[config.mk]
export PLATFORM = asap7
export DESIGN_NAME = ext_bus_ctrl
export DESIGN_NICKNAME = d
export VERILOG_FILES = /design/src/rtl/ext_bus_ctrl.sv
export SDC_FILE = /design/constraint.sdc
export NUM_CORES = 1
export LEC_CHECK = 0
export BUFFER_PORTS_ARGS = -buffer_cell BUFx2_ASAP7_75t_R
export CAP_MARGIN = 20
export CORE_MARGIN = 3
export CORE_UTILIZATION = 55
export CORNER = BC
export CTS_BUF_LIST = BUFx4_ASAP7_75t_R BUFx8_ASAP7_75t_R
export CTS_CLUSTER_DIAMETER = 40
export DETAILED_ROUTE_END_ITERATION = 8
export GPL_TIMING_DRIVEN = 0
export PLACE_DENSITY = 0.88
export SLEW_MARGIN = 20
export SYNTH_ARGS = -nofsm -noshare
export SYNTH_HDL_FRONTEND = slang
export SYNTH_SLANG_ARGS = --single-unit
[constraint.sdc]
# times in ps, capacitances in fF
create_clock -name xtal2 -period 317 [get_ports xtal2]
set_clock_uncertainty 15 [all_clocks]
set_input_delay 63.4 -clock xtal2 [delete_from_list [all_inputs] [get_ports xtal2]]
set_output_delay 63.4 -clock xtal2 [all_outputs]
set_load 1 [all_outputs]
[src/rtl/ext_bus_ctrl.sv]
// External-bus sequencer for the t8051 core. It arbitrates between the fetch
// and MOVX requesters, then runs one multiplexed P0/P2 bus cycle at a time:
// ADDR (ALE high), LATCH, STROBE (PSEN_n/RD_n/WR_n low), HOLD (ack).
module ext_bus_ctrl #(
  parameter int ALE_CYC = 2,
  parameter int STB_CYC = 3
) (
  input  logic        xtal2,
  input  logic        rst,
  input  logic        fetch_req,
  input  logic [15:0] fetch_addr,
  output logic        fetch_ack,
  output logic [7:0]  fetch_data,
  input  logic        data_req,
  input  logic        data_we,
  input  logic        data_wide,
  input  logic [15:0] data_addr,
  input  logic [7:0]  data_wdata,
  output logic        data_ack,
  output logic [7:0]  data_rdata,
  output logic        busy,
  input  logic [7:0]  p0_in,
  output logic [7:0]  p0_out,
  output logic        p0_oe,
  output logic [7:0]  p2_out,
  output logic        p2_oe,
  output logic        ale_o,
  output logic        psen_n,
  output logic        rd_n,
  output logic        wr_n
);

  localparam int CNT_MAX = (ALE_CYC > STB_CYC) ? ALE_CYC : STB_CYC;
  localparam int CW      = $clog2(CNT_MAX) + 1;
  localparam logic [CW-1:0] ALE_LD = CW'(ALE_CYC - 1);
  localparam logic [CW-1:0] STB_LD = CW'(STB_CYC - 1);

  typedef enum logic [2:0] {S_IDLE, S_ADDR, S_LATCH, S_STROBE, S_HOLD} state_t;

  state_t        state;
  logic [CW-1:0] cnt;

  // One-deep pending slots with their sampled fields.
  logic        f_pend;
  logic [15:0] f_addr_q;
  logic        d_pend, d_we_q, d_wide_q;
  logic [15:0] d_addr_q;
  logic [7:0]  d_wdata_q;

  // Access in service.
  logic        cur_data, cur_we;
  logic [7:0]  cur_wdata;

  // Tie-break pointer: 1 means data wins the next simultaneous request.
  logic        prio_data;

  logic        f_new, d_new, f_cand, d_cand, start, pick_data, tie;
  logic [15:0] sel_addr;
  logic        sel_we, sel_p2;
  logic [7:0]  sel_wdata;

  // Request acceptance, arbitration and the fields of the winning request.
  always_comb begin
    // NOTE: every always_comb output gets a default first so no path leaves it
    // unassigned, which would otherwise infer a latch.
    f_new     = fetch_req && !f_pend && !((state != S_IDLE) && !cur_data);
    d_new     = data_req  && !d_pend && !((state != S_IDLE) &&  cur_data);
    f_cand    = f_pend || f_new;
    d_cand    = d_pend || d_new;
    tie       = f_cand && d_cand;
    start     = ((state == S_IDLE) || (state == S_HOLD)) && (f_cand || d_cand);
    pick_data = d_cand && (!f_cand || prio_data);
    sel_addr  = f_pend ? f_addr_q : fetch_addr;
    sel_we    = 1'b0;
    sel_p2    = 1'b1;
    sel_wdata = 8'h00;
    if (pick_data) begin
      sel_addr  = d_pend ? d_addr_q  : data_addr;
      sel_we    = d_pend ? d_we_q    : data_we;
      sel_p2    = d_pend ? d_wide_q  : data_wide;
      sel_wdata = d_pend ? d_wdata_q : data_wdata;
    end
  end

  // Sequencer FSM with registered bus outputs and read-data capture.
  always_ff @(posedge xtal2) begin
    if (rst) begin
      state      <= S_IDLE;
      cnt        <= '0;
      f_pend     <= 1'b0;
      f_addr_q   <= '0;
      d_pend     <= 1'b0;
      d_we_q     <= 1'b0;
      d_wide_q   <= 1'b0;
      d_addr_q   <= '0;
      d_wdata_q  <= '0;
      cur_data   <= 1'b0;
      cur_we     <= 1'b0;
      cur_wdata  <= '0;
      prio_data  <= 1'b0;
      fetch_ack  <= 1'b0;
      fetch_data <= '0;
      data_ack   <= 1'b0;
      data_rdata <= '0;
      busy       <= 1'b0;
      p0_out     <= '0;
      p0_oe      <= 1'b0;
      p2_out     <= '0;
      p2_oe      <= 1'b0;
      ale_o      <= 1'b0;
      psen_n     <= 1'b1;
      rd_n       <= 1'b1;
      wr_n       <= 1'b1;
    end else begin
      // NOTE: sequential state uses non-blocking assignments, so a later
      // assignment in this block overrides an earlier one for the same edge.
      fetch_ack <= 1'b0;
      data_ack  <= 1'b0;

      if (f_new) begin
        f_pend   <= 1'b1;
        f_addr_q <= fetch_addr;
      end
      if (d_new) begin
        d_pend    <= 1'b1;
        d_we_q    <= data_we;
        d_wide_q  <= data_wide;
        d_addr_q  <= data_addr;
        d_wdata_q <= data_wdata;
      end

      if (start) begin
        if (pick_data) d_pend <= 1'b0;
        else           f_pend <= 1'b0;
        // The pointer only moves on a real tie, so the loser of one tie wins
        // the next one.
        if (tie) prio_data <= !pick_data;
        cur_data  <= pick_data;
        cur_we    <= sel_we;
        cur_wdata <= sel_wdata;
        state     <= S_ADDR;
        cnt       <= ALE_LD;
        busy      <= 1'b1;
        ale_o     <= 1'b1;
        psen_n    <= 1'b1;
        rd_n      <= 1'b1;
        wr_n      <= 1'b1;
        p0_oe     <= 1'b1;
        p0_out    <= sel_addr[7:0];
        p2_oe     <= sel_p2;
        p2_out    <= sel_addr[15:8];
      end else begin
        case (state)
          S_ADDR: begin
            if (cnt == '0) begin
              state <= S_LATCH;
              cnt   <= '0;
              ale_o <= 1'b0;
            end else begin
              cnt <= cnt - 1'b1;
            end
          end
          S_LATCH: begin
            state <= S_STROBE;
            cnt   <= STB_LD;
            if (!cur_data) begin
              psen_n <= 1'b0;
              p0_oe  <= 1'b0;
            end else if (cur_we) begin
              wr_n   <= 1'b0;
              p0_out <= cur_wdata;
            end else begin
              rd_n  <= 1'b0;
              p0_oe <= 1'b0;
            end
          end
          S_STROBE: begin
            if (cnt == '0) begin
              state  <= S_HOLD;
              cnt    <= '0;
              psen_n <= 1'b1;
              rd_n   <= 1'b1;
              wr_n   <= 1'b1;
              if (!cur_data) begin
                fetch_data <= p0_in;
                fetch_ack  <= 1'b1;
              end else begin
                data_ack <= 1'b1;
                if (!cur_we) data_rdata <= p0_in;
              end
            end else begin
              cnt <= cnt - 1'b1;
            end
          end
          S_HOLD: begin
            state <= S_IDLE;
            cnt   <= '0;
            busy  <= 1'b0;
            p0_oe <= 1'b0;
            p2_oe <= 1'b0;
          end
          default: state <= S_IDLE;
        endcase
      end
    end
  end

endmodule

==> results of run 1 <==
## final cells by class
class / instances / area share [%]
clock inverter: 3 / 0.2582
inverter: 57 / 2.978
clock buffer: 13 / 1.739
buffer: 45 / 5.164
sequential: 102 / 35.12
timing repair buffer: 93 / 8.005
tap: 84 / 2.892
multi-input combinational: 359 / 43.85
## power groups by stage
stage               Sequential, mW  Clock [mW]  Combinational [mW]
floorplan                    0.683           0               0.497
global placement             0.686           0               0.603
detailed placement           0.688           0               0.610
CTS                          0.668       0.277               0.613
global route                 0.671       0.291               0.640
finish                       0.668       0.275               0.613
## final timing paths
| kind | startpoint | end | slack (ps) | cells after the start |
|---|---|---|---|---|
| min reg2reg | busy | busy | 23 | 1 |
| min | fetch_addr[11] | f_addr_q[11] | 17 | 2 |
| max reg2reg | cnt[0] | data_rdata[6] | 91 | 7 |
| max | cnt[0] | data_rdata[6] | 91 | 7 |
## cell usage after synthesis, types with 7 or more instances
cell and number:
INVx1 55, NAND2x1 98, DFFHQNx1 102, BUFx2 25, NOR2x1 26, OA211x2 78
OR2x2 8, OA21x2 30, OR3x1 8, AO21x1 36, AND3x1 18, AO32x1 7
BUFx6f 8, OA31x2 8, OAI21x1 11
## sequential cells by signal (all words and copies together), names as in the netlist, 3 cells and up
| name | flops |
|---|---|
| cnt | 3 |
| state | 3 |
| d_wdata_q | 8 |
| p0_out | 8 |
| f_addr_q | 16 |
| data_rdata | 8 |
| p2_out | 8 |
| d_addr_q | 16 |
| cur_wdata | 8 |
| fetch_data | 8 |
## worst reg2reg max path: stages, from the launching register on
cell and delay (ps):
DFFHQNx1 52, NAND3x1 18, OR4x1 43, OR3x1 27
BUFx6f 17, BUFx6f 16, NAND2x1 11, OA211x2 20
## routing by layer
metal	up-vias	track usage (%)	part of all wire, %
M4	66	3.393	14
M2	2909	14.89	36
M5	0	2.852	6.1
M7	-	0	0
M6	0	0	0
M1	2133	-	-
M3	397	12.94	44
## metrics by stage
stage / std cells / instance area [um^2] / util, % / setup WS (ps) / hold slack [ps]
2_1_floorplan: 563 / 73.77 / - / 102.7 / 19.59
3_3_place_gp: 740 / 83.00 / 63.34 / 81.44 / 20.56
3_5_place_dp: 740 / 83.00 / 63.34 / 80.05 / 22.28
4_1_cts: 756 / 84.70 / 64.63 / 92.77 / 16.43
5_1_grt: 756 / 84.70 / 64.63 / 84.54 / 14.13
6_report: 756 / 84.70 / 64.63 / 90.61 / 16.79
## cell families (layout without fill, tap and decap cells)
group	after synthesis	count (layout)	synth area share, %
flip-flops	102	102	40.32
AND/OR/NAND/NOR	177	177	21.68
AO/OA/AOI/OAI	181	181	28.44
XOR/XNOR	1	1	0.2174
buffers and inverters	102	211	9.348
==> out/qor.yml, run 1 <==
layout:
  regArea_um2: 29.74
  layout.nets: 721
  multi_input_area_um2: 37.14
  mostFrequentLayoutCells: "118 x BUFx2, 102 x DFFHQNx1, 98 x NAND2x1"
  fillers: 662
  area_growth_pct: 14.80
  antenna_cells: 0
  final_common_cell: "BUFx2"
  layout-drive-gt1-share_pct: 44.49
synthesis:
  yosysTopAreaCell: "DFFHQNx1"
  ys_warn_count: 1
  syn_inst: 563
  synthArstFlopShare_pct: 0
  yosysSeqAreaShare_pct: 40.32
  yosys_most_used_dff: "DFFHQNx1"
  mappedNetlistNets: 617
  synth_seq_cells: 102
  syn-cell-area_um2: 73.78
  syn-mean-instance-area_um2: 0.1310
  ys_top_cells_by_area: "DFFHQNx1 40%, OA211x2 12%, NAND2x1 12%"
  synth_cell_types: 38
  synth_top_area_share_pct: 40.32
clocking:
  post-cts-setup-buffers: 0
  clock-root-buffer: "BUFx4"
  cts_made_buffers: 9
  cts_resized: 0
  clockBufferDepth: 2
  clkSlewWorstSetupHoldPaths_ps: 22
  clock-sinks: 102
  cts_tree: "done"
  h-tree-depth: 3
  hold_buffers: 0
  clock_latency_ps: 51
floorplanning:
  start_util_pct: 56.30
  io_pins: 95
  dieArea_um2: 309.1
  core_um2: 131.0
  dieWidth_um: 17.58
  rows: 42
  die_y_um: 17.58
placed_design:
  io_buffer_count: 93
  gp_congestion: 0.5655
  dpl.hpwl_mm: 1.409
setup_path:
  cp.arrival_ps: 253
  cp_top_family: "simple AND/OR/NAND/NOR gates"
  critPathMaxFanout: 10
  critPathBufInv: 2
  worst-setup-path-type: "reg2reg"
  required_ps: 344
  cp_slowest_cell: "DFFHQNx1"
  slowest_delay_ps: 52
  cp_common_cell: "BUFx6f"
  end_kind: "flop"
  path_cells: "NAND3x1 > OR4x1 > OR3x1 > BUFx6f > BUFx6f > NAND2x1 > OA211x2"
  setup.worst_path.start_class: "flop"
timing:
  hold_viol: 0
  fmax_ghz: 4.417
  max_slew.worst_pin.slew_ps: 48.22
  period_share_pct: 71.42
  finalSetupViolCount: 0
  slew_violations: 0
  max_slew_margin_pct: 84.93
  setup_tns_ps: 0
  layout_min_cycle_time_ps: 226.4
  rsz0062_at_grt: "false"
detailed_routing:
  post-route-drc-count: 0
  drt-pass1-iter-count: 4
  wirelength_m2_um: 643
  drt_iter0_markers: 147
  avgViaCountPerCell: 7.282
  final_antenna_net_count: 0
  wl_m3_um: 785
  dr_wl_m4_um: 245
  vias: 5505
  wl_per_cell_um: 2.360
  wirelength_mm: 1.784
grt:
  grt_overflow: 0
  grt_max_degree: 16
  grt_pass1_vias: 5056
  grt_pass1_wl_mm: 2.704
  track_usage_pct: 6.955
power:
  internal-power_mw: 1.031
  clkPwrFrac_pct: 17.7
  powerDensity_nw_per_um2: 18380
  p_leak_nw: 54.01
  seq_power_share_pct: 42.9
  irDropWorstVdd_mv: 4.854
  switching_share_pct: 33.77
  power_mw: 1.557
  switchingPower_mw: 0.5257
  pwr-share-comb_pct: 39.4
outcome:
  outcome: "completed"
flow_run:
  drv_cap: 0
hold_path:
  hp-class: "in2reg"
Power figures use the tool's default switching activity.
==> run 2, diff against run 1 <==
==> constraint.sdc (replaced) <==
# times in ps, capacitances in fF
create_clock -name xtal2 -period 232 [get_ports xtal2]
set_clock_uncertainty 15 [all_clocks]
set_input_delay 46.4 -clock xtal2 [delete_from_list [all_inputs] [get_ports xtal2]]
set_output_delay 46.4 -clock xtal2 [all_outputs]
set_load 1 [all_outputs]
==> run 2 against run 1 <==
  * Cell count rose by 6.7%
  * Die area did not move
  * Setup slack got worse by 83 ps
  * Maximum frequency rose by 1.1%
  * Combinational power rose by 40%
  * Global-route usage rose by 0.060 points
  * Non-clock buffer count rose by 51
  * Clock-buffer cell count did not move
  * Clock power rose by 37%
==> out/qor.yml, run 2 (synthesis gave the netlist of run 1 again) <==
grt:
  grt_pass1_vias: 5133  # was 5,056
  grt_max_degree: 16  # unchanged
  track_usage_pct: 7.015  # was 6.955%
  grt_pass1_wl_mm: 2.726  # was 2.704 mm
  grt_overflow: 0  # unchanged
power:
  p_leak_nw: 56.26  # was 54.01 nW
  seq_power_share_pct: 42.5  # was 42.9%
  switching_share_pct: 33.81  # was 33.77%
  irDropWorstVdd_mv: 6.660  # was 4.854 mV
  clkPwrFrac_pct: 17.6  # was 17.7%
  switchingPower_mw: 0.7270  # was 0.5257 mW
  internal-power_mw: 1.424  # was 1.031 mW
  pwr-share-comb_pct: 40.0  # was 39.4%
  powerDensity_nw_per_um2: 24320  # was 18,380 nW/um^2
floorplanning:
  core_um2: 131.0  # unchanged
  rows: 42  # unchanged
  io_pins: 95  # unchanged
  dieArea_um2: 309.1  # unchanged
  start_util_pct: 56.30  # unchanged
  dieWidth_um: 17.58  # unchanged
  die_y_um: 17.58  # unchanged
timing:
  finalSetupViolCount: 0  # unchanged
  layout_min_cycle_time_ps: 224.0  # was 226.4 ps
  hold_viol: 0  # unchanged
  rsz0062_at_grt: "false"  # unchanged
  fmax_ghz: 4.464  # was 4.417 GHz
  slew_violations: 0  # unchanged
  max_slew_margin_pct: 84.72  # was 84.93%
  setup_tns_ps: 0  # unchanged
  period_share_pct: 96.55  # was 71.42%
  max_slew.worst_pin.slew_ps: 48.89  # was 48.22 ps
detailed_routing:
  dr_wl_m4_um: 254  # was 245 um
  final_antenna_net_count: 0  # unchanged
  post-route-drc-count: 0  # unchanged
  avgViaCountPerCell: 7.130  # was 7.282
  routed.top_layer: "M5"  # unchanged
  drt-pass1-iter-count: 4  # unchanged
  wl_m3_um: 860  # was 785 um
  drt_iter0_markers: 147  # unchanged
  vias: 5754  # was 5,505
  wl_per_cell_um: 2.289  # was 2.360 um
  wirelength_m2_um: 652  # was 643 um
  wirelength_mm: 1.847  # was 1.784 mm
placed_design:
  gp_congestion: 0.5655  # unchanged
  place_inst: 740  # unchanged
  place_area_um2: 83.00  # unchanged
  io_buffer_count: 93  # unchanged
  dpl.hpwl_mm: 1.409  # unchanged
layout:
  layout.nets: 772  # was 721
  top_regs: "d_addr_q (16), f_addr_q (16)"  # unchanged
  area_growth_pct: 19.86  # was 14.80%
  final_common_cell: "BUFx2"  # unchanged
  mostFrequentLayoutCells: "169 x BUFx2, 101 x DFFHQNx1, 98 x NAND2x1"  # was 118 x BUFx2, 102 x DFFHQNx1, 98 x NAND2x1
  final_area_um2: 88.43  # was 84.70 um^2
  antenna_cells: 0  # unchanged
  final_cells: 807  # was 756
  layout-drive-gt1-share_pct: 48.55  # was 44.49%
clocking:
  clock-root-buffer: "BUFx4"  # unchanged
  clock_latency_ps: 50  # was 51 ps
  clockBufferDepth: 2  # unchanged
  cts_made_buffers: 9  # unchanged
  clkSlewWorstSetupHoldPaths_ps: 22  # about the same
  clock-sinks: 102  # unchanged
  h-tree-depth: 3  # unchanged
  cts_tree: "done"  # unchanged
flow_run:
  drv_cap: 0  # unchanged
setup_path:
  setup.worst_path.start_class: "flop"  # unchanged
  required_ps: 259  # was 344 ps
  cp.arrival_ps: 251  # was 253 ps
  critPathMaxFanout: 10  # unchanged
  worst-setup-path-type: "reg2reg"  # unchanged
  end_kind: "flop"  # unchanged
outcome:
  outcome: "completed"  # unchanged
hold_path:
  hp-class: "in2reg"  # unchanged
## run 2: repair_timing
item,in CTS,in global routing
hold endpoints to repair,14,45
hold buffers,14,37
setup buffers,0,0
resized for setup,0,1
endpoints found under the setup margin,0,1
## run 2: area by class of cell
type / instances / area [um^2]
Tap cell: 84 / 2.449
Timing Repair Buffer: 144 / 10.50
Sequential cell: 102 / 29.76
Buffer: 45 / 4.374
Inverter: 57 / 2.522
Multi-Input combinational cell: 359 / 37.14
Clock buffer: 13 / 1.473
Clock inverter: 3 / 0.2187
Fill cell: 621 / 42.62
## run 2: metal layers
| layer | global-route usage, % | vias up |
|---|---|---|
| M3 | 13.16 | 423 |
| M2 | 14.98 | 3035 |
| M5 | 2.839 | 0 |
| M7 | 0 | - |
| M1 | - | 2235 |
| M4 | 3.355 | 61 |
| M6 | 0 | 0 |
## run 2: stage by stage
stage	hold slack (ps)	power [mW]	utilization, %	worst slack (ps)
floorplan	19.59	1.612	-	20.72
global placement	20.56	1.761	63.34	8.902
detailed placement	22.28	1.773	63.34	6.590
CTS	0.006752	2.134	65.41	7.769
global route	9.129	2.211	67.48	2.540
finish	12.36	2.151	67.48	7.998
## run 2: power by group through the flow
| stage | clock network [mW] | logic [mW] | registers, mW |
|---|---|---|---|
| 2_1_floorplan | 0 | 0.679 | 0.933 |
| 3_3_place_gp | 0 | 0.823 | 0.937 |
| 3_5_place_dp | 0 | 0.834 | 0.939 |
| 4_1_cts | 0.378 | 0.843 | 0.913 |
| 5_1_grt | 0.397 | 0.896 | 0.918 |
| 6_report | 0.377 | 0.859 | 0.914 |
## run 2: path summary, 6_finish.rpt
path | from | endpoint | slack [ps] | cells past startpoint
max | cnt[0] | data_rdata[6] | 8 | 7
min | fetch_addr[10] | f_addr_q[10] | 12 | 3
max reg2reg | cnt[0] | data_rdata[6] | 8 | 7
min reg2reg | busy | busy | 23 | 1
## run 2: critical path, cell delays in order, from the launching register on
cell and delay [ps]:
DFFHQNx2 51, NAND3x1 16, OR4x1 42, OR3x1 26, BUFx6f 17, BUFx6f 16, NAND2x1 8, OA211x2 20
